## src/rtl/product_display.sv

```systemverilog
`default_nettype none
// ============================================================================
// Module   : product_display
// Brief    : Captures the multiplier product on a rising ready edge, converts
//            it to BCD with a sequential double-dabble engine and scans it onto
//            a 3-digit common-anode seven-segment display.
//            Optional leading-zero blanking: define PRODUCT_DISPLAY_BLANK_EN.
// Revision : 1.0 - initial release
// ============================================================================
module product_display #(
    parameter int REFRESH_DIV = 3330
) (
    input  logic       clock,
    input  logic       reset,
    input  logic       ready,
    input  logic [7:0] product,
    output logic       busy,
    output logic [6:0] seg,
    output logic [2:0] dig
);

    localparam logic [1:0] c_st_idle = 2'd0;
    localparam logic [1:0] c_st_conv = 2'd1;
    localparam logic [1:0] c_st_load = 2'd2;
    localparam int         c_cnt_w   = $clog2(REFRESH_DIV);

    logic [1:0]         r_state;
    logic               r_ready_q;
    logic               r_rst_hold;
    logic [19:0]        r_shift;
    logic [2:0]         r_iter;
    logic               r_busy;
    logic [3:0]         r_hund;
    logic [3:0]         r_tens;
    logic [3:0]         r_units;
    logic [c_cnt_w-1:0] r_refresh;
    logic [1:0]         r_digit;
    logic [6:0]         r_seg;
    logic [2:0]         r_dig;

    logic        w_capture;
    logic [19:0] w_adj;
    logic [3:0]  w_hund_n;
    logic [3:0]  w_tens_n;
    logic [3:0]  w_units_n;
    logic        w_wrap;
    logic [1:0]  w_digit_n;
    logic [3:0]  w_val;
    logic        w_blank;
    logic [6:0]  w_seg_n;
    logic [2:0]  w_dig_n;

    // r_rst_hold masks the first post-reset cycle so a ready held across reset is not an edge
    assign w_capture = ready & ~r_ready_q & ~r_rst_hold & (r_state == c_st_idle);

    always_comb begin
        w_adj = r_shift;
        for (int i = 0; i < 3; i++) begin
            if (r_shift[8+4*i +: 4] >= 4'd5) begin
                w_adj[8+4*i +: 4] = r_shift[8+4*i +: 4] + 4'd3;
            end
        end
    end

    // Feed the freshly converted digits straight into the segment register during LOAD
    assign w_hund_n  = (r_state == c_st_load) ? r_shift[19:16] : r_hund;
    assign w_tens_n  = (r_state == c_st_load) ? r_shift[15:12] : r_tens;
    assign w_units_n = (r_state == c_st_load) ? r_shift[11:8]  : r_units;

    assign w_wrap    = (r_refresh == c_cnt_w'(REFRESH_DIV - 1));
    assign w_digit_n = !w_wrap ? r_digit : ((r_digit >= 2'd2) ? 2'd0 : r_digit + 2'd1);

    always_comb begin
        case (w_digit_n)
            2'd1:    w_val = w_tens_n;
            2'd2:    w_val = w_hund_n;
            default: w_val = w_units_n;
        endcase
    end

`ifdef PRODUCT_DISPLAY_BLANK_EN
    assign w_blank = ((w_digit_n == 2'd2) && (w_hund_n == 4'd0)) ||
                     ((w_digit_n == 2'd1) && (w_hund_n == 4'd0) && (w_tens_n == 4'd0));
`else
    assign w_blank = 1'b0;
`endif

    always_comb begin
        case (w_val)
            4'd0:    w_seg_n = 7'b1000000;
            4'd1:    w_seg_n = 7'b1111001;
            4'd2:    w_seg_n = 7'b0100100;
            4'd3:    w_seg_n = 7'b0110000;
            4'd4:    w_seg_n = 7'b0011001;
            4'd5:    w_seg_n = 7'b0010010;
            4'd6:    w_seg_n = 7'b0000010;
            4'd7:    w_seg_n = 7'b1111000;
            4'd8:    w_seg_n = 7'b0000000;
            4'd9:    w_seg_n = 7'b0010000;
            default: w_seg_n = 7'h7F;
        endcase
        if (w_blank) begin
            w_seg_n = 7'h7F;
        end
    end

    assign w_dig_n = ~(3'b001 << w_digit_n);

    always_ff @(posedge clock) begin
        if (reset) begin
            r_state    <= c_st_idle;
            r_ready_q  <= 1'b0;
            r_rst_hold <= 1'b1;
            r_shift    <= 20'd0;
            r_iter     <= 3'd0;
            r_busy     <= 1'b0;
            r_hund     <= 4'd0;
            r_tens     <= 4'd0;
            r_units    <= 4'd0;
            r_refresh  <= '0;
            r_digit    <= 2'd0;
            r_seg      <= 7'b1000000;
            r_dig      <= 3'b110;
        end else begin
            r_ready_q  <= ready;
            r_rst_hold <= 1'b0;
            case (r_state)
                c_st_idle: begin
                    if (w_capture) begin
                        r_shift <= {12'd0, product};
                        r_iter  <= 3'd0;
                        r_busy  <= 1'b1;
                        r_state <= c_st_conv;
                    end
                end
                c_st_conv: begin
                    r_shift <= w_adj << 1;
                    r_iter  <= r_iter + 3'd1;
                    if (r_iter == 3'd7) begin
                        r_state <= c_st_load;
                    end
                end
                c_st_load: begin
                    r_hund  <= w_hund_n;
                    r_tens  <= w_tens_n;
                    r_units <= w_units_n;
                    r_busy  <= 1'b0;
                    r_state <= c_st_idle;
                end
                default: begin
                    r_busy  <= 1'b0;
                    r_state <= c_st_idle;
                end
            endcase
            r_refresh <= w_wrap ? '0 : r_refresh + c_cnt_w'(1);
            r_digit   <= w_digit_n;
            r_seg     <= w_seg_n;
            r_dig     <= w_dig_n;
        end
    end

    assign busy = r_busy;
    assign seg  = r_seg;
    assign dig  = r_dig;

endmodule
`default_nettype wire

```

## config.mk

```make
export PLATFORM = asap7
export DESIGN_NAME = product_display
export DESIGN_NICKNAME = d
export VERILOG_FILES = /design/src/rtl/product_display.sv
export SDC_FILE = /design/constraint.sdc
export NUM_CORES = 1
export LEC_CHECK = 0
export BUFFER_PORTS_ARGS = -buffer_cell BUFx4_ASAP7_75t_R
export CORE_UTILIZATION = 30
export CORNER = TC
export CTS_CLUSTER_DIAMETER = 10
export DETAILED_ROUTE_END_ITERATION = 10
export PLACE_DENSITY = 0.55
export SYNTH_ARGS = -nofsm -noshare
export SYNTH_HDL_FRONTEND = slang
export SYNTH_SLANG_ARGS = --single-unit
```

## constraint.sdc

```tcl
# times in ps, capacitances in fF
create_clock -name clock -period 360 [get_ports clock]
set_input_delay 18 -clock clock [delete_from_list [all_inputs] [get_ports clock]]
set_output_delay 18 -clock clock [all_outputs]
set_load 3 [all_outputs]
```

## asap7_excerpts/config.mk

```make
# Some lines of asap7/config.mk
# A value set with ?= is a default, which the design's own settings replace.
export DONT_USE_CELLS          = *x1p*_ASAP7* *xp*_ASAP7*
export DONT_USE_CELLS          += SDF* ICG*
export PLACE_DENSITY ?= 0.60
export MIN_ROUTING_LAYER       ?= M2
export MIN_CLK_ROUTING_LAYER   ?= M4
export MAX_ROUTING_LAYER       ?= M7
```

## asap7_excerpts/tech.lef

```lef
# Some lines of asap7/lef/asap7_tech_1x_201209.lef
LAYER M1
  TYPE ROUTING ;
  DIRECTION VERTICAL ;
  PITCH 0.036 ;
  WIDTH 0.018 ;
END M1
LAYER M2
  TYPE ROUTING ;
  DIRECTION HORIZONTAL ;
  WIDTH 0.018 ;
  PITCH 0.045 0.036 ;
END M2
LAYER M3
  TYPE ROUTING ;
  DIRECTION VERTICAL ;
  PITCH 0.036 ;
  WIDTH 0.018 ;
END M3
LAYER M4
  TYPE ROUTING ;
  DIRECTION HORIZONTAL ;
  PITCH 0.048 ;
  WIDTH 0.024 ;
END M4
LAYER M5
  TYPE ROUTING ;
  DIRECTION VERTICAL ;
  PITCH 0.048 ;
  WIDTH 0.024 ;
END M5
LAYER M6
  TYPE ROUTING ;
  DIRECTION HORIZONTAL ;
  PITCH 0.064 ;
  WIDTH 0.032 ;
END M6
LAYER M7
  TYPE ROUTING ;
  DIRECTION VERTICAL ;
  PITCH 0.064 ;
  WIDTH 0.032 ;
  TYPE ROUTING ;
  DIRECTION VERTICAL ;
END M7
# Some lines of asap7/lef/asap7sc7p5t_28_R_1x_220121a.lef
SITE asap7sc7p5t
  CLASS CORE ;
  SIZE 0.054 BY 0.270 ;
END asap7sc7p5t
```

## asap7_excerpts/setRC.tcl

```tcl
# Some lines of asap7/setRC.tcl
# kohm/um and fF/um, for estimates until the routed wires are extracted.
set_layer_rc -layer M2 -resistance 4.62311E-02 -capacitance 1.84542E-01
set_layer_rc -layer M3 -resistance 3.63251E-02 -capacitance 1.53955E-01
set_layer_rc -layer M4 -resistance 2.03083E-02 -capacitance 1.89434E-01
set_layer_rc -layer M5 -resistance 1.93005E-02 -capacitance 1.71593E-01
set_layer_rc -layer M6 -resistance 1.18619E-02 -capacitance 1.76146E-01
set_layer_rc -layer M7 -resistance 1.25311E-02 -capacitance 1.47030E-01
set_wire_rc -signal -resistance 3.23151E-02 -capacitance 1.73323E-01
set_wire_rc -clock -resistance 5.13971E-02 -capacitance 1.44549E-01
```

## asap7_excerpts/cells.lib

```liberty
/* Excerpt of the cell library that the flow read, with its values unchanged. It holds, for a
   selection of cell families, the type with the most instances after synthesis (run 1). Some cells
   of the worst setup path after layout (run 1) are included. Delay tables are given for some arcs
   of that path, cut to the rows and columns near its slews and loads. Where several tables fit an
   arc's edges, the slowest sets its delay; tables that set no delay on this path are left out.
   Further tables are examples, with their first few index points only. All files have the units and
   conditions of the first. Other cells, attributes and tables are omitted. */
/* asap7/lib/NLDM/asap7sc7p5t_AO_RVT_TT_nldm_211120.lib.gz */
library (asap7sc7p5t_AO_RVT_TT_nldm_211120) {
  delay_model : table_lookup;
  capacitive_load_unit (1,ff);
  leakage_power_unit : "1pW";
  time_unit : "1ps";
  voltage_unit : "1V";
  nom_temperature : 25;
  nom_voltage : 0.7;
  operating_conditions (PVT_0P7V_25C) {
    process : 1;
    temperature : 25;
    voltage : 0.7;
  }
  lu_table_template (delay_template_7x7_x1) {
    variable_1 : input_net_transition;
    variable_2 : total_output_net_capacitance;
  }
  cell (AO21x1_ASAP7_75t_R) {
    area : 0.08748;
    leakage_power () {
      value : 121.333;
    }
    pin (Y) {
      direction : output;
      function : "(A1 * A2) + (B)";
      timing () {
        related_pin : "A1";
        timing_sense : positive_unate;
        timing_type : combinational;
        cell_fall (delay_template_7x7_x1) {
          index_1 ("20, 40");
          index_2 ("0.72, 1.44");
          values ( \
            "24.4273, 27.4572", \
            "29.9196, 33.0527" \
          );
        }
      }
      timing () {
        related_pin : "B";
        timing_sense : positive_unate;
        timing_type : combinational;
        when : "(!A1 * A2)";
        cell_fall (delay_template_7x7_x1) {
          index_1 ("10, 20");
          index_2 ("0.72, 1.44");
          values ( \
            "22.0584, 25.1099", \
            "24.6174, 27.6486" \
          );
        }
      }
    }
    pin (A1) {
      direction : input;
      capacitance : 0.556025;
    }
    pin (A2) {
      direction : input;
      capacitance : 0.57002;
    }
    pin (B) {
      direction : input;
      capacitance : 0.570737;
    }
  }
}
/* asap7/lib/NLDM/asap7sc7p5t_INVBUF_RVT_TT_nldm_220122.lib.gz */
library (asap7sc7p5t_INVBUF_RVT_TT_nldm_211120) {
  lu_table_template (delay_template_7x7_x1) {
    variable_1 : input_net_transition;
    variable_2 : total_output_net_capacitance;
  }
  cell (BUFx3_ASAP7_75t_R) {
    area : 0.08748;
    pin (Y) {
      direction : output;
      function : "A";
      timing () {
        related_pin : "A";
        timing_sense : positive_unate;
        timing_type : combinational;
        cell_fall (delay_template_7x7_x1) {
          index_1 ("20, 40");
          index_2 ("1.44, 2.88");
          values ( \
            "22.0225, 24.2364", \
            "28.2286, 30.5576" \
          );
        }
      }
    }
    pin (A) {
      direction : input;
      capacitance : 0.62959;
    }
  }
  cell (BUFx6f_ASAP7_75t_R) {
    area : 0.1458;
    pin (Y) {
      direction : output;
      function : "A";
      timing () {
        related_pin : "A";
        timing_sense : positive_unate;
        timing_type : combinational;
        cell_fall (delay_template_7x7_x1) {
          index_1 ("20, 40");
          index_2 ("5.76, 11.52");
          values ( \
            "23.4789, 27.2467", \
            "29.6023, 33.501" \
          );
        }
      }
    }
    pin (A) {
      direction : input;
      capacitance : 1.20287;
    }
  }
  cell (INVx1_ASAP7_75t_R) {
    area : 0.04374;
    leakage_power () {
      value : 51.1588;
    }
    pin (Y) {
      direction : output;
      function : "!A";
    }
    pin (A) {
      direction : input;
      capacitance : 0.619928;
    }
  }
}
/* asap7/lib/NLDM/asap7sc7p5t_SEQ_RVT_TT_nldm_220123.lib */
library (asap7sc7p5t_SEQ_RVT_TT_nldm_220123) {
  lu_table_template (delay_template_7x7) {
    variable_1 : input_net_transition;
    variable_2 : total_output_net_capacitance;
  }
  power_lut_template (passive_power_template_7x1) {
    variable_1 : input_transition_time;
  }
  cell (DFFHQNx1_ASAP7_75t_R) {
    area : 0.2916;
    leakage_power () {
      value : 229.737;
    }
    pin (QN) {
      direction : output;
      function : "IQN";
      timing () {
        related_pin : "CLK";
        timing_sense : non_unate;
        timing_type : rising_edge;
        cell_fall (delay_template_7x7) {
          index_1 ("20, 40");
          index_2 ("0.72, 1.44, 2.88");
          values ( \
            "50.4067, 55.6394, 63.9543", \
            "56.0443, 61.2689, 69.5821" \
          );
        }
      }
    }
    pin (CLK) {
      direction : input;
      capacitance : 0.474736;
      internal_power () {
        when : "(!D * !QN)";
        fall_power (passive_power_template_7x1) {
          index_1 ("5, 10, 20");
          values ( \
            "0.573837, 0.570405, 0.564506" \
          );
        }
      }
    }
    pin (D) {
      direction : input;
      capacitance : 0.558822;
    }
    ff (IQN,IQNN) {
      clocked_on : "CLK";
      next_state : "!D";
    }
  }
}
/* asap7/lib/NLDM/asap7sc7p5t_SIMPLE_RVT_TT_nldm_211120.lib.gz */
library (asap7sc7p5t_SIMPLE_RVT_TT_nldm_211120) {
  lu_table_template (delay_template_7x7_x1) {
    variable_1 : input_net_transition;
    variable_2 : total_output_net_capacitance;
  }
  power_lut_template (power_template_7x7_x1) {
    variable_1 : input_transition_time;
    variable_2 : total_output_net_capacitance;
  }
  cell (AND3x1_ASAP7_75t_R) {
    area : 0.08748;
    leakage_power () {
      value : 100.76;
    }
    pin (Y) {
      direction : output;
      function : "(A * B * C)";
      internal_power () {
        related_pin : "C";
        rise_power (power_template_7x7_x1) {
          index_1 ("5, 10");
          index_2 ("0.72, 1.44");
          values ( \
            "0.0961498, 0.100344", \
            "0.092988, 0.09699" \
          );
        }
      }
    }
    pin (A) {
      direction : input;
      capacitance : 0.589755;
    }
    pin (B) {
      direction : input;
      capacitance : 0.553015;
    }
    pin (C) {
      direction : input;
      capacitance : 0.55229;
    }
  }
  cell (AND4x1_ASAP7_75t_R) {
    area : 0.10206;
    pin (Y) {
      direction : output;
      function : "(A * B * C * D)";
      timing () {
        related_pin : "D";
        timing_sense : positive_unate;
        timing_type : combinational;
        cell_fall (delay_template_7x7_x1) {
          index_1 ("5, 10");
          index_2 ("2.88, 5.76");
          values ( \
            "23.6997, 33.2189", \
            "25.4792, 35.0057" \
          );
        }
      }
    }
    pin (A) {
      direction : input;
      capacitance : 0.59462;
    }
    pin (B) {
      direction : input;
      capacitance : 0.552521;
    }
    pin (C) {
      direction : input;
      capacitance : 0.549304;
    }
    pin (D) {
      direction : input;
      capacitance : 0.567779;
    }
  }
  cell (NAND2x1_ASAP7_75t_R) {
    area : 0.08748;
    leakage_power () {
      value : 91.2355;
    }
    pin (Y) {
      direction : output;
      function : "(!A) + (!B)";
    }
    pin (A) {
      direction : input;
      capacitance : 0.990183;
    }
    pin (B) {
      direction : input;
      capacitance : 0.990331;
    }
  }
  cell (OR4x1_ASAP7_75t_R) {
    area : 0.10206;
    pin (Y) {
      direction : output;
      function : "(A) + (B) + (C) + (D)";
      timing () {
        related_pin : "B";
        timing_sense : positive_unate;
        timing_type : combinational;
        cell_fall (delay_template_7x7_x1) {
          index_1 ("5, 10, 20");
          index_2 ("2.88, 5.76, 11.52");
          values ( \
            "45.0185, 56.0514, 75.7499", \
            "46.0291, 57.0658, 76.7878", \
            "48.1986, 59.2439, 78.9521" \
          );
        }
      }
    }
    pin (A) {
      direction : input;
      capacitance : 0.596175;
    }
    pin (B) {
      direction : input;
      capacitance : 0.551855;
    }
    pin (C) {
      direction : input;
      capacitance : 0.547777;
    }
    pin (D) {
      direction : input;
      capacitance : 0.567232;
    }
  }
}
```

* The excerpt's cells in the synthesized netlist (run 1)
** Cells by type
- DFFHQNx1 :: count 64, area of all instances 18.662 um2
- INVx1 :: count 36, area of all instances 1.575 um2
- AND3x1 :: count 28, area of all instances 2.449 um2
- NAND2x1 :: count 26, area of all instances 2.274 um2
- AO21x1 :: count 24, area of all instances 2.100 um2
- AND4x1 :: count 9, area of all instances 0.919 um2
- OR4x1 :: count 7, area of all instances 0.714 um2
- BUFx3 :: count 2, area of all instances 0.175 um2
- BUFx6f :: count 1, area of all instances 0.146 um2
- types not in the excerpt (25) :: count 169, area of all instances 18.560 um2
- all cells :: count 366, area of all instances 47.575 um2

* Cell delays on the worst setup path of the routed design (run 1)
With extracted wires. A load is pins plus wire; the timer also models wire resistance, so a delay can differ from the table's value at that load.
** Launch
- Kind :: reg-to-reg
- Launch clock arrival :: 62.5 ps
** Arc by arc
- DFFHQNx1 :: arc CLK->QN, edge in and out rise->fall, input wire delay 0.0 ps, input slew 21.9 ps, load capacitance 2.51 fF, arc delay 62.3 ps
- BUFx3 :: arc A->Y, edge in and out fall->fall, input wire delay 0.1 ps, input slew 33.0 ps, load capacitance 1.69 fF, arc delay 26.4 ps
- OR4x1 :: arc B->Y, edge in and out fall->fall, input wire delay 0.1 ps, input slew 9.3 ps, load capacitance 3.07 fF, arc delay 46.5 ps
- OR4x2 :: arc A->Y, edge in and out fall->fall, input wire delay 0.2 ps, input slew 30.8 ps, load capacitance 5.13 fF, arc delay 56.8 ps
- AO21x1 :: arc A1->Y, edge in and out fall->fall, input wire delay 0.8 ps, input slew 32.1 ps, load capacitance 0.65 fF, arc delay 27.4 ps
- AND4x1 :: arc D->Y, edge in and out fall->fall, input wire delay 0.0 ps, input slew 9.7 ps, load capacitance 3.04 fF, arc delay 25.7 ps
- BUFx6f :: arc A->Y, edge in and out fall->fall, input wire delay 0.5 ps, input slew 24.7 ps, load capacitance 8.62 fF, arc delay 26.3 ps
- AO21x1 :: arc B->Y, edge in and out fall->fall, input wire delay 1.0 ps, input slew 16.1 ps, load capacitance 0.60 fF, arc delay 23.1 ps
- AO221x1 :: arc B2->Y, edge in and out fall->fall, input wire delay 0.0 ps, input slew 10.5 ps, load capacitance 0.56 fF, arc delay 28.0 ps
- AND2x2 :: arc B->Y, edge in and out fall->fall, input wire delay 0.0 ps, input slew 10.9 ps, load capacitance 0.58 fF, arc delay 19.2 ps
** At the end point
- Arrival :: 407.1 ps
- Data required time :: 418.2 ps
- Setup slack :: 11.1 ps

==> run_results.csv, run 1 <==
group,metric,value,unit
sta,final-setup-viol-count,0,
synthesis,synth-async-reset-ratio,0,%
drt,via_count,3183,
floorplan,die_h,14.59,µm
global_routing,grt_max_degree,32,
pwr,ir_drop,1.372,mV
clock_tree,cts-root-buf,"BUFx4",
finish,multi_input_area,25.43,µm²
clock_tree,clockBufferDepth,2,
clock_tree,cts_sinks,64,
clock_tree,htreeDepth,3,
worst_setup_path,critical_path_required,418,ps
worst_setup_path,cp_max_fo,11,
synthesis,synth-main-ff-cell,"DFFHQNx1",
sta,slew-limit-headroom,68.12,%
drt,dr.first_iter.drc_count,70,
finish,syn2layout_area_growth,14.04,%
synthesis,seq_area_frac_synth,39.23,%
global_routing,track_usage,5.076,%
sta,period_minus_slack,348.9,ps
min_path,hold_path.class,"primary input to flop",
sta,setup_slack,11.08,ps
worst_setup_path,end_kind,"flop",
drt,avgViaCountPerCell,6.456,
worst_setup_path,cp_slowest_cell,"DFFHQNx1",
min_path,hold_start,"product[5]",
synthesis,yosysWarnings,1,
finish,drive_gt1_share,33.42,%
synthesis,synth_top_area_cell,"DFFHQNx1",
sta,timing.final.crit_share,96.92,%
placement,dp_slack,14.15,ps
floorplan,core_area,155.6,µm²
finish,seqCellArea,18.66,µm²
floorplan,fp.dieArea,212.9,µm²
worst_setup_path,max_stage_delay,62,ps
placement,hpwl,588.9,µm
sta,fmax,2866,MHz
synthesis,synth_top_cells_by_count,"64 x DFFHQNx1, 36 x INVx1, 28 x AND3x1",
placement,gp_congestion,0.5338,
floorplan,io-pin-count,22,
drt,wl_m4,45,µm
drt,dr_wl_m3,421,µm
pwr,p_per_area,7475,mW/mm²
finish,antenna_cells,0,
sta,tightest_slew,102.0,ps
sta,holdWs,6.860,ps
worst_setup_path,r2r_start,"r_refresh[0]",
sta,drv_slew,0,
drt,final_antenna_net_count,0,
synthesis,synthTopCellsByArea,"DFFHQNx1 39%, AND3x1 5.1%, NAND2x1 4.8%",
worst_setup_path,critPathMostFrequentCell,"AO21x1",
synthesis,synth_cells,366,
finish,fillers,728,
global_routing,gr-total-overflow,0,
synthesis,synth.most_common_cell,"DFFHQNx1",
synthesis,avgSynthCellArea,0.1300,µm²
clock_tree,cts_tree,"done",
floorplan,dieWidth,14.59,µm
finish,nets,408,
run_status,status,"completed",
finish,stdcell_area,54.25,µm²
drt,drt-pass1-iter-count,2,
worst_setup_path,start_kind,"flop",
clock_tree,cts_buffers,9,
synthesis,syn_area,47.58,µm²
synthesis,synth_cell_types,34,
placement,io_buffers,21,
clock_tree,worstSkewPairLatency,63,ps
synthesis,synth_top_area_share,39.23,%
clock_tree,path_clk_slew,22,ps
pwr,power.total,405.5,µW
floorplan,start_util,30.58,%
sta,finalClockSkew,4.353,ps
drt,wl,840,µm
sta,hold_viol,0,
drt,drcViolationCount,0,
job,maxCapViolCount,0,
drt,post_drt_wl_per_cell,1.704,µm
drt,wirelength_m2,350,µm
global_routing,grt_pass1_vias,3037,
pwr,p_leak,53.54,nW
global_routing,grt_pass1_wl,1379,µm
synthesis,syn_nets,377,
worst_setup_path,startpoint,"r_refresh[0]",
worst_setup_path,cp_cell_sequence,"BUFx3, OR4x1, OR4x2, AO21x1, AND4x1, BUFx6f, AO21x1, AO221x1, AND2x2",
sta,setup_tns,0,ps
synthesis,yosys_register_bits,64,
worst_setup_path,worst-path-buf-inv,2,
placement,placed_cell_area,52.20,µm²
worst_setup_path,cp_top_family,"simple AND/OR/NAND/NOR gates",
sta,rsz0062_at_grt,"false",
floorplan,rows,46,
worst_setup_path,worstPathArrival,407,ps
clock_tree,cts_setup_buffers,0,
worst_setup_path,worst-setup-path-type,"flop to flop",
-- registers in the layout (all words and copies together), names as in the netlist, 2 cells and up --
register / count
r_units: 4
r_state: 2
seg: 7
dig: 3
r_iter: 3
r_shift: 20
r_refresh: 12
r_digit: 2
r_tens: 4
r_hund: 4
-- what timing repair did --
item	CTS	global route
endpoints found under the setup margin	0	1
resized for setup	0	1
hold buffers	4	0
endpoints found under the hold margin	3	0
-- placed cells by master, fill, tap and decap left out, types with 4 or more instances in the layout --
| cell | n |
|---|---|
| OA21x2 | 13 |
| BUFx4 | 30 |
| BUFx2 | 4 |
| AOI21x1 | 19 |
| INVx1 | 36 |
| NAND2x1 | 26 |
| AND4x1 | 8 |
| NOR2x1 | 15 |
| BUFx3 | 16 |
| AND3x1 | 28 |
| XNOR2x2 | 6 |
| AO21x1 | 24 |
| OR2x2 | 10 |
| OAI22x1 | 4 |
| DFFHQNx1 | 64 |
| OR3x1 | 18 |
| OR4x1 | 7 |
| OAI21x1 | 5 |
| AOI211x1 | 8 |
| OA211x2 | 10 |
| AND2x2 | 20 |
-- power breakdown --
part           total, mW  leakage [nW]  switching (mW)  internal (mW)
registers          0.218          14.1         0.00291          0.215
logic             0.0301          37.3          0.0167         0.0134
clock network      0.158          2.17          0.0737         0.0841
-- routing by layer --
layer	track usage [%]	vias up	share of wire, %
M7	0	-	0
M5	1.832	0	2.6
M3	10.06	106	50
M4	1.795	23	5.4
M6	0	0	0
M1	-	1325	-
M2	11.07	1729	42
-- kinds of logic after synthesis --
group | after synthesis | share of synthesized area, %
flops | 64 | 39.23
xor+xnor | 7 | 2.360
compound gates | 97 | 24.92
buf+inv | 61 | 7.355
simple gates | 137 | 26.14
-- worst paths after layout --
path	to	slack, ps	depth (start not counted)
hold / removal	r_shift[5]	7	4
setup reg to reg	seg[5]	11	9
setup / recovery	seg[5]	11	9
hold reg to reg	r_shift[8]	52	1
-- cell type report --
type / instances / area share, %
Inverter: 39 / 3.225
Timing Repair Buffer: 42 / 7.337
Clock inverter: 1 / 0.1344
Multi-Input combinational cell: 241 / 46.87
Clock buffer: 14 / 3.091
Tap cell: 92 / 4.945
Sequential cell: 64 / 34.40
-- metrics by stage --
| stage | std cells | utilization, % |
|---|---|---|
| finish | 493 | 34.87 |
| global route | 493 | 34.87 |
| CTS | 493 | 34.86 |
| detailed placement | 474 | 33.55 |
| global placement | 474 | 33.55 |
| floorplan | 366 | - |
-- tightest hold or removal path, stage by stage --
cell      delay, ps
BUFx4            22
NAND2x1          11
OA211x2          23
AOI211x1          9
Note: power is estimated with default switching activity, not from simulation.
==> run 2: changes to the inputs <==
--- a/config.mk
+++ b/config.mk
@@ -10,6 +10,7 @@
 export CORNER = TC
 export CTS_CLUSTER_DIAMETER = 10
 export DETAILED_ROUTE_END_ITERATION = 10
+export HOLD_SLACK_MARGIN = 8.0
 export PLACE_DENSITY = 0.55
 export SYNTH_ARGS = -nofsm -noshare
 export SYNTH_HDL_FRONTEND = slang
==> constraint.sdc (replaced) <==
# times in ps, capacitances in fF
create_clock -name clock -period 415 [get_ports clock]
set_input_delay 41.5 -clock clock [delete_from_list [all_inputs] [get_ports clock]]
set_output_delay 41.5 -clock clock [all_outputs]
set_load 3 [all_outputs]
==> run 2 against run 1 <==
  * Via count fell by 0.94%
  * Core utilization fell by 0.61 points
  * Clock-buffer cell count fell by 1
  * Sequential power fell by 13%
  * Cell count fell by 2.6%
  * Total power fell by 8.9%
  * Critical path type unchanged
==> run_results.csv, run 2 (synthesis results as in run 1) <==
group,metric,value,unit
run_status,status,"completed",
global_routing,track_usage,5.073,%
sta,slew-limit-headroom,67.97,%
global_routing,grt_pass1_vias,3018,
worst_setup_path,r2r_start,"r_refresh[0]",
worst_setup_path,end_kind,"flop",
floorplan,dieWidth,14.59,µm
clock_tree,path_clk_slew,22,ps
drt,dr_wl_m3,392,µm
sta,setup_tns,0,ps
pwr,ir_drop,1.804,mV
sta,final-setup-viol-count,0,
drt,avgViaCountPerCell,6.569,
sta,period_minus_slack,372.0,ps
floorplan,io-pin-count,22,
finish,antenna_cells,0,
placement,gp_congestion,0.5299,
sta,finalClockSkew,3.961,ps
finish,largest_reg_flops,20,
drt,via_count,3153,
finish,syn2layout_area_growth,12.04,%
finish,final_cell_mix,"64 x DFFHQNx1, 36 x INVx1, 30 x BUFx4, 28 x AND3x1, 26 x NAND2x1",
finish,drive_gt1_share,30.93,%
clock_tree,cts_resized,0,
drt,wl_m4,47,µm
finish,regMostFlops,"r_shift",
worst_setup_path,start_kind,"flop",
sta,holdWs,11.88,ps
finish,instances_no_fill,480,
sta,hold_viol,0,
placement,placed_cell_area,51.18,µm²
drt,wl,820,µm
clock_tree,cts_tree,"done",
clock_tree,clockBufferDepth,2,
global_routing,grt_pass1_wl,1365,µm
floorplan,rows,46,
placement,io_buffers,21,
drt,drcViolationCount,0,
worst_setup_path,critical_path_required,464,ps
min_path,hold_start,"reset",
min_path,hold_path.class,"primary input to flop",
drt,dr.first_iter.drc_count,64,
worst_setup_path,worst-setup-path-type,"flop to flop",
sta,tightest_slew,102.5,ps
drt,post_drt_wl_per_cell,1.708,µm
drt,drt-pass1-iter-count,2,
floorplan,start_util,30.58,%
clock_tree,cts_sinks,64,
sta,drv_slew,0,
finish,fillers,739,
global_routing,gr-total-overflow,0,
clock_tree,htreeDepth,3,
global_routing,grt_max_degree,32,
finish,final_common_cell,"DFFHQNx1",
placement,dp_cells,463,
floorplan,die_h,14.59,µm
clock_tree,cts_buffers,9,
finish,stdcell_area,53.30,µm²
job,maxCapViolCount,0,
pwr,p_per_area,6932,mW/mm²
clock_tree,cts-root-buf,"BUFx4",
pwr,power.total,369.5,µW
sta,rsz0062_at_grt,"false",
worst_setup_path,startpoint,"r_refresh[0]",
drt,wirelength_m2,345,µm
floorplan,fp.dieArea,212.9,µm²
worst_setup_path,cp_max_fo,13,
placement,hpwl,571.1,µm
clock_tree,worstSkewPairLatency,63,ps
sta,fmax,2688,MHz
sta,timing.final.crit_share,89.65,%
drt,final_antenna_net_count,0,
pwr,p_leak,51.42,nW
worst_setup_path,worstPathArrival,421,ps
floorplan,core_area,155.6,µm²
finish,nets,394,
[run 2: cell count changes in the layout (fill, tap and decap cells not counted), sizes merged]
cell and delta:
BUF -15, INV +2
[run 2: through the flow]
step,setup slack [ps],utilization (%)
after floorplan,74.24,-
after global placement,48.54,32.89
after detailed placement,42.53,32.89
after CTS,42.12,34.26
after global routing,27.02,34.26
final,42.96,34.26
[run 2: path summary, 6_finish.rpt]
check	endpoint	slack [ps]	depth (start not counted)
hold / removal	r_rst_hold	12	1
setup / recovery	seg[1]	43	8
hold reg to reg	r_shift[5]	53	1
setup reg to reg	seg[1]	43	8
[run 2: what timing repair did]
item | CTS | global route
hold endpoints to repair | 1 | 0
setup buffers | 0 | 0
hold buffers | 1 | 0
[run 2: metal layers]
| layer | up-vias | global-route usage, % | part of all wire, % |
|---|---|---|---|
| M7 | - | 0 | 0 |
| M6 | 0 | 0 | 0 |
| M5 | 0 | 2.786 | 4.1 |
| M4 | 28 | 1.496 | 5.7 |
| M3 | 119 | 9.479 | 48 |
| M2 | 1708 | 11.18 | 42 |
| M1 | 1298 | - | - |
[run 2: worst max-delay path, stage by stage, from the launching register on]
cell	delay [ps]
DFFHQNx1	67
INVx1	20
AND4x1	51
AO31x2	38
AO21x1	22
AND4x1	72
XNOR2x2	50
OA21x2	24
NOR2x1	10
[run 2: layout make-up]
cell class | count | area (µm²) | share of cell area (%)
timing repair buffer | 28 | 2.741 | 5.142
clock inverter | 3 | 0.2187 | 0.4103
tap | 92 | 2.683 | 5.033
sequential | 64 | 18.66 | 35.01
multi-input combinational | 241 | 25.41 | 47.67
clock buffer | 13 | 1.837 | 3.446
inverter | 39 | 1.750 | 3.282
[run 2: power by group]
part / internal, mW / switching [mW] / leakage, nW
clock network: 0.0880 / 0.0679 / 2.70
registers: 0.186 / 0.00259 / 14.1
logic: 0.0110 / 0.0140 / 34.7
==> run 3: changes to the inputs <==
--- a/config.mk
+++ b/config.mk
@@ -11,7 +11,9 @@
 export CTS_CLUSTER_DIAMETER = 10
 export DETAILED_ROUTE_END_ITERATION = 10
 export HOLD_SLACK_MARGIN = 8.0
-export PLACE_DENSITY = 0.55
+export MAX_ROUTING_LAYER = M5
+export PLACE_DENSITY_LB_ADDON = 0.3
+export SETUP_SLACK_MARGIN = 50.0
 export SYNTH_ARGS = -nofsm -noshare
 export SYNTH_HDL_FRONTEND = slang
 export SYNTH_SLANG_ARGS = --single-unit
==> run 3 against run 2 <==
  * Wire length fell by 2.8%
  * Cell count fell by 0.42%
  * Highest routed layer unchanged
  * First-iteration DRC count rose by 19%
  * Maximum frequency rose by 5.6%
  * Largest power group unchanged
==> run_results.csv, run 3 (synthesis results as in run 1) <==
group,metric,value,unit
pwr,power.total,373.9,µW
sta,fmax,2839,MHz
finish,syn2layout_area_growth,12.29,%
global_routing,grt_pass1_wl,1326,µm
global_routing,grt_max_degree,32,
finish,largest_reg_flops,20,
drt,final_antenna_net_count,0,
worst_setup_path,worst-setup-path-type,"flop to flop",
worst_setup_path,r2r_start,"r_refresh[0]",
pwr,p_per_area,6998,mW/mm²
floorplan,io-pin-count,22,
floorplan,rows,46,
worst_setup_path,critical_path_required,462,ps
sta,tightest_slew,101.3,ps
sta,slew-limit-headroom,68.34,%
worst_setup_path,end_kind,"flop",
sta,drv_slew,0,
worst_setup_path,cp_slowest_cell,"DFFHQNx1",
sta,setup_tns,0,ps
finish,final_common_cell,"DFFHQNx1",
drt,dr.first_iter.drc_count,76,
finish,instances_no_fill,478,
global_routing,track_usage,6.322,%
sta,timing.final.crit_share,84.88,%
clock_tree,worstSkewPairLatency,62,ps
clock_tree,htreeDepth,3,
drt,post_drt_wl_per_cell,1.667,µm
sta,period_minus_slack,352.2,ps
min_path,min_to,"r_rst_hold",
sta,hold_viol,0,
placement,gp_congestion,0.5720,
finish,final_cell_mix,"64 x DFFHQNx1, 36 x INVx1, 30 x BUFx4, 28 x AND3x1, 26 x NAND2x1",
worst_setup_path,max_stage_delay,67,ps
drt,drt-pass1-iter-count,3,
placement,dp_cells,462,
worst_setup_path,cp_cell_sequence,"INVx1, AND4x1, AO31x2, AO21x1, AND4x2, XNOR2x2, OA21x2, NOR2x1",
floorplan,fp.dieArea,212.9,µm²
placement,io_buffers,21,
worst_setup_path,cp_max_fo,13,
pwr,p_comb_share,6.7,%
sta,final-setup-viol-count,0,
worst_setup_path,worstPathArrival,400,ps
pwr,netSwitchingPower,79.28,µW
floorplan,dieWidth,14.59,µm
finish,antenna_cells,0,
floorplan,start_util,30.58,%
pwr,seqPwrFrac,50.5,%
job,maxCapViolCount,0,
min_path,holdPathStages,1,
clock_tree,cts-root-buf,"BUFx4",
global_routing,gr-total-overflow,0,
drt,avgViaCountPerCell,6.412,
placement,placed_cell_area,51.09,µm²
min_path,hold_path.class,"primary input to flop",
finish,stdcell_area,53.42,µm²
floorplan,core_area,155.6,µm²
sta,finalClockSkew,4.160,ps
clock_tree,cts_tree,"done",
finish,utilization,34.33,%
run_status,status,"completed",
sta,rsz0062_at_grt,"false",
worst_setup_path,start_kind,"flop",
floorplan,die_h,14.59,µm
placement,hpwl,567.3,µm
pwr,intPower,294.5,µW
finish,drive_gt1_share,31.09,%
pwr,ir_drop,2.052,mV
drt,drcViolationCount,0,
finish,regMostFlops,"r_shift",
worst_setup_path,reg2reg_to,"seg[1]",
pwr,pwr-share-clk,42.8,%
finish,nets,394,
min_path,hold_start,"reset",
drt,wl,797,µm
drt,via_count,3065,
worst_setup_path,regToRegSetupSlack,63,ps
clock_tree,cts_sinks,64,
pwr,p_leak,51.87,nW
worst_setup_path,ff2ff_path_depth,8,
pwr,swShare,21.21,%
clock_tree,clockBufferDepth,2,
global_routing,grt_pass1_vias,2957,
clock_tree,cts_buffers,9,
clock_tree,path_clk_slew,21,ps
[run 3: cell types whose count changed in the layout (fill, tap and decap cells not counted), sizes merged]
cell  change
INV       -3
BUF       +1
[run 3: metal layers]
metal | GRT usage, % | vias to the layer above | routed length [µm]
M7 | - | - | 0
M6 | - | 0 | 0
M5 | 2.397 | 0 | 28
M4 | 0.9721 | 26 | 30
M3 | 9.263 | 75 | 384
M2 | 11.15 | 1668 | 353
M1 | - | 1296 | -
[run 3: timing repair]
item,4_1_cts,5_1_grt
gates resized for setup,1,1
setup endpoints to repair,4,3
setup buffers,1,0
hold buffers,1,0
pin swaps,0,1
hold endpoints to repair,1,0
[run 3: how the worst max path moves through the flow]
stage	end	cells after the start	from	slack, ps
2_1_floorplan	seg[5]	8	r_refresh[7]	74
3_3_place_gp	seg[1]	8	r_refresh[0]	49
3_5_place_dp	seg[1]	8	r_refresh[0]	41
4_1_cts	seg[6]	8	r_refresh[7]	54
5_1_grt	seg[1]	8	r_refresh[0]	51
6_report	seg[1]	8	r_refresh[0]	63
[run 3: stage by stage]
stage          hold slack [ps]  worst slack, ps
4_1_cts                  12.06            54.32
3_3_place_gp             54.05            48.64
6_report                 12.24            62.77
2_1_floorplan            30.89            74.24
5_1_grt                  10.54            50.62
3_5_place_dp             53.94            41.49
[run 3: cell type report]
| cell class | count | area (µm²) |
|---|---|---|
| Multi-Input combinational cell | 241 | 25.44 |
| Clock buffer | 14 | 2.085 |
| Tap cell | 92 | 2.683 |
| Inverter | 39 | 1.750 |
| Fill cell | 754 | 102.2 |
| Timing Repair Buffer | 28 | 2.799 |
| Sequential cell | 64 | 18.66 |
[run 3: power by group through the flow]
stage	Clock (mW)	Combinational (mW)	Sequential, mW
5_1_grt	0.169	0.0263	0.189
4_1_cts	0.163	0.0252	0.189
6_report	0.160	0.0249	0.189
2_1_floorplan	0	0.0208	0.196
3_5_place_dp	0	0.0249	0.196
3_3_place_gp	0	0.0249	0.196
[run 3: worst max-delay path: cells and delay by family, from the launching register on]
| family | cells | cell delay (ps) |
|---|---|---|
| xor gates and xnor gates | 1 | 45 |
| and+or+nand+nor | 3 | 119 |
| buffers and inverters | 1 | 20 |
| AOI/OAI and AO/OA | 3 | 84 |
| DFF | 1 | 67 |
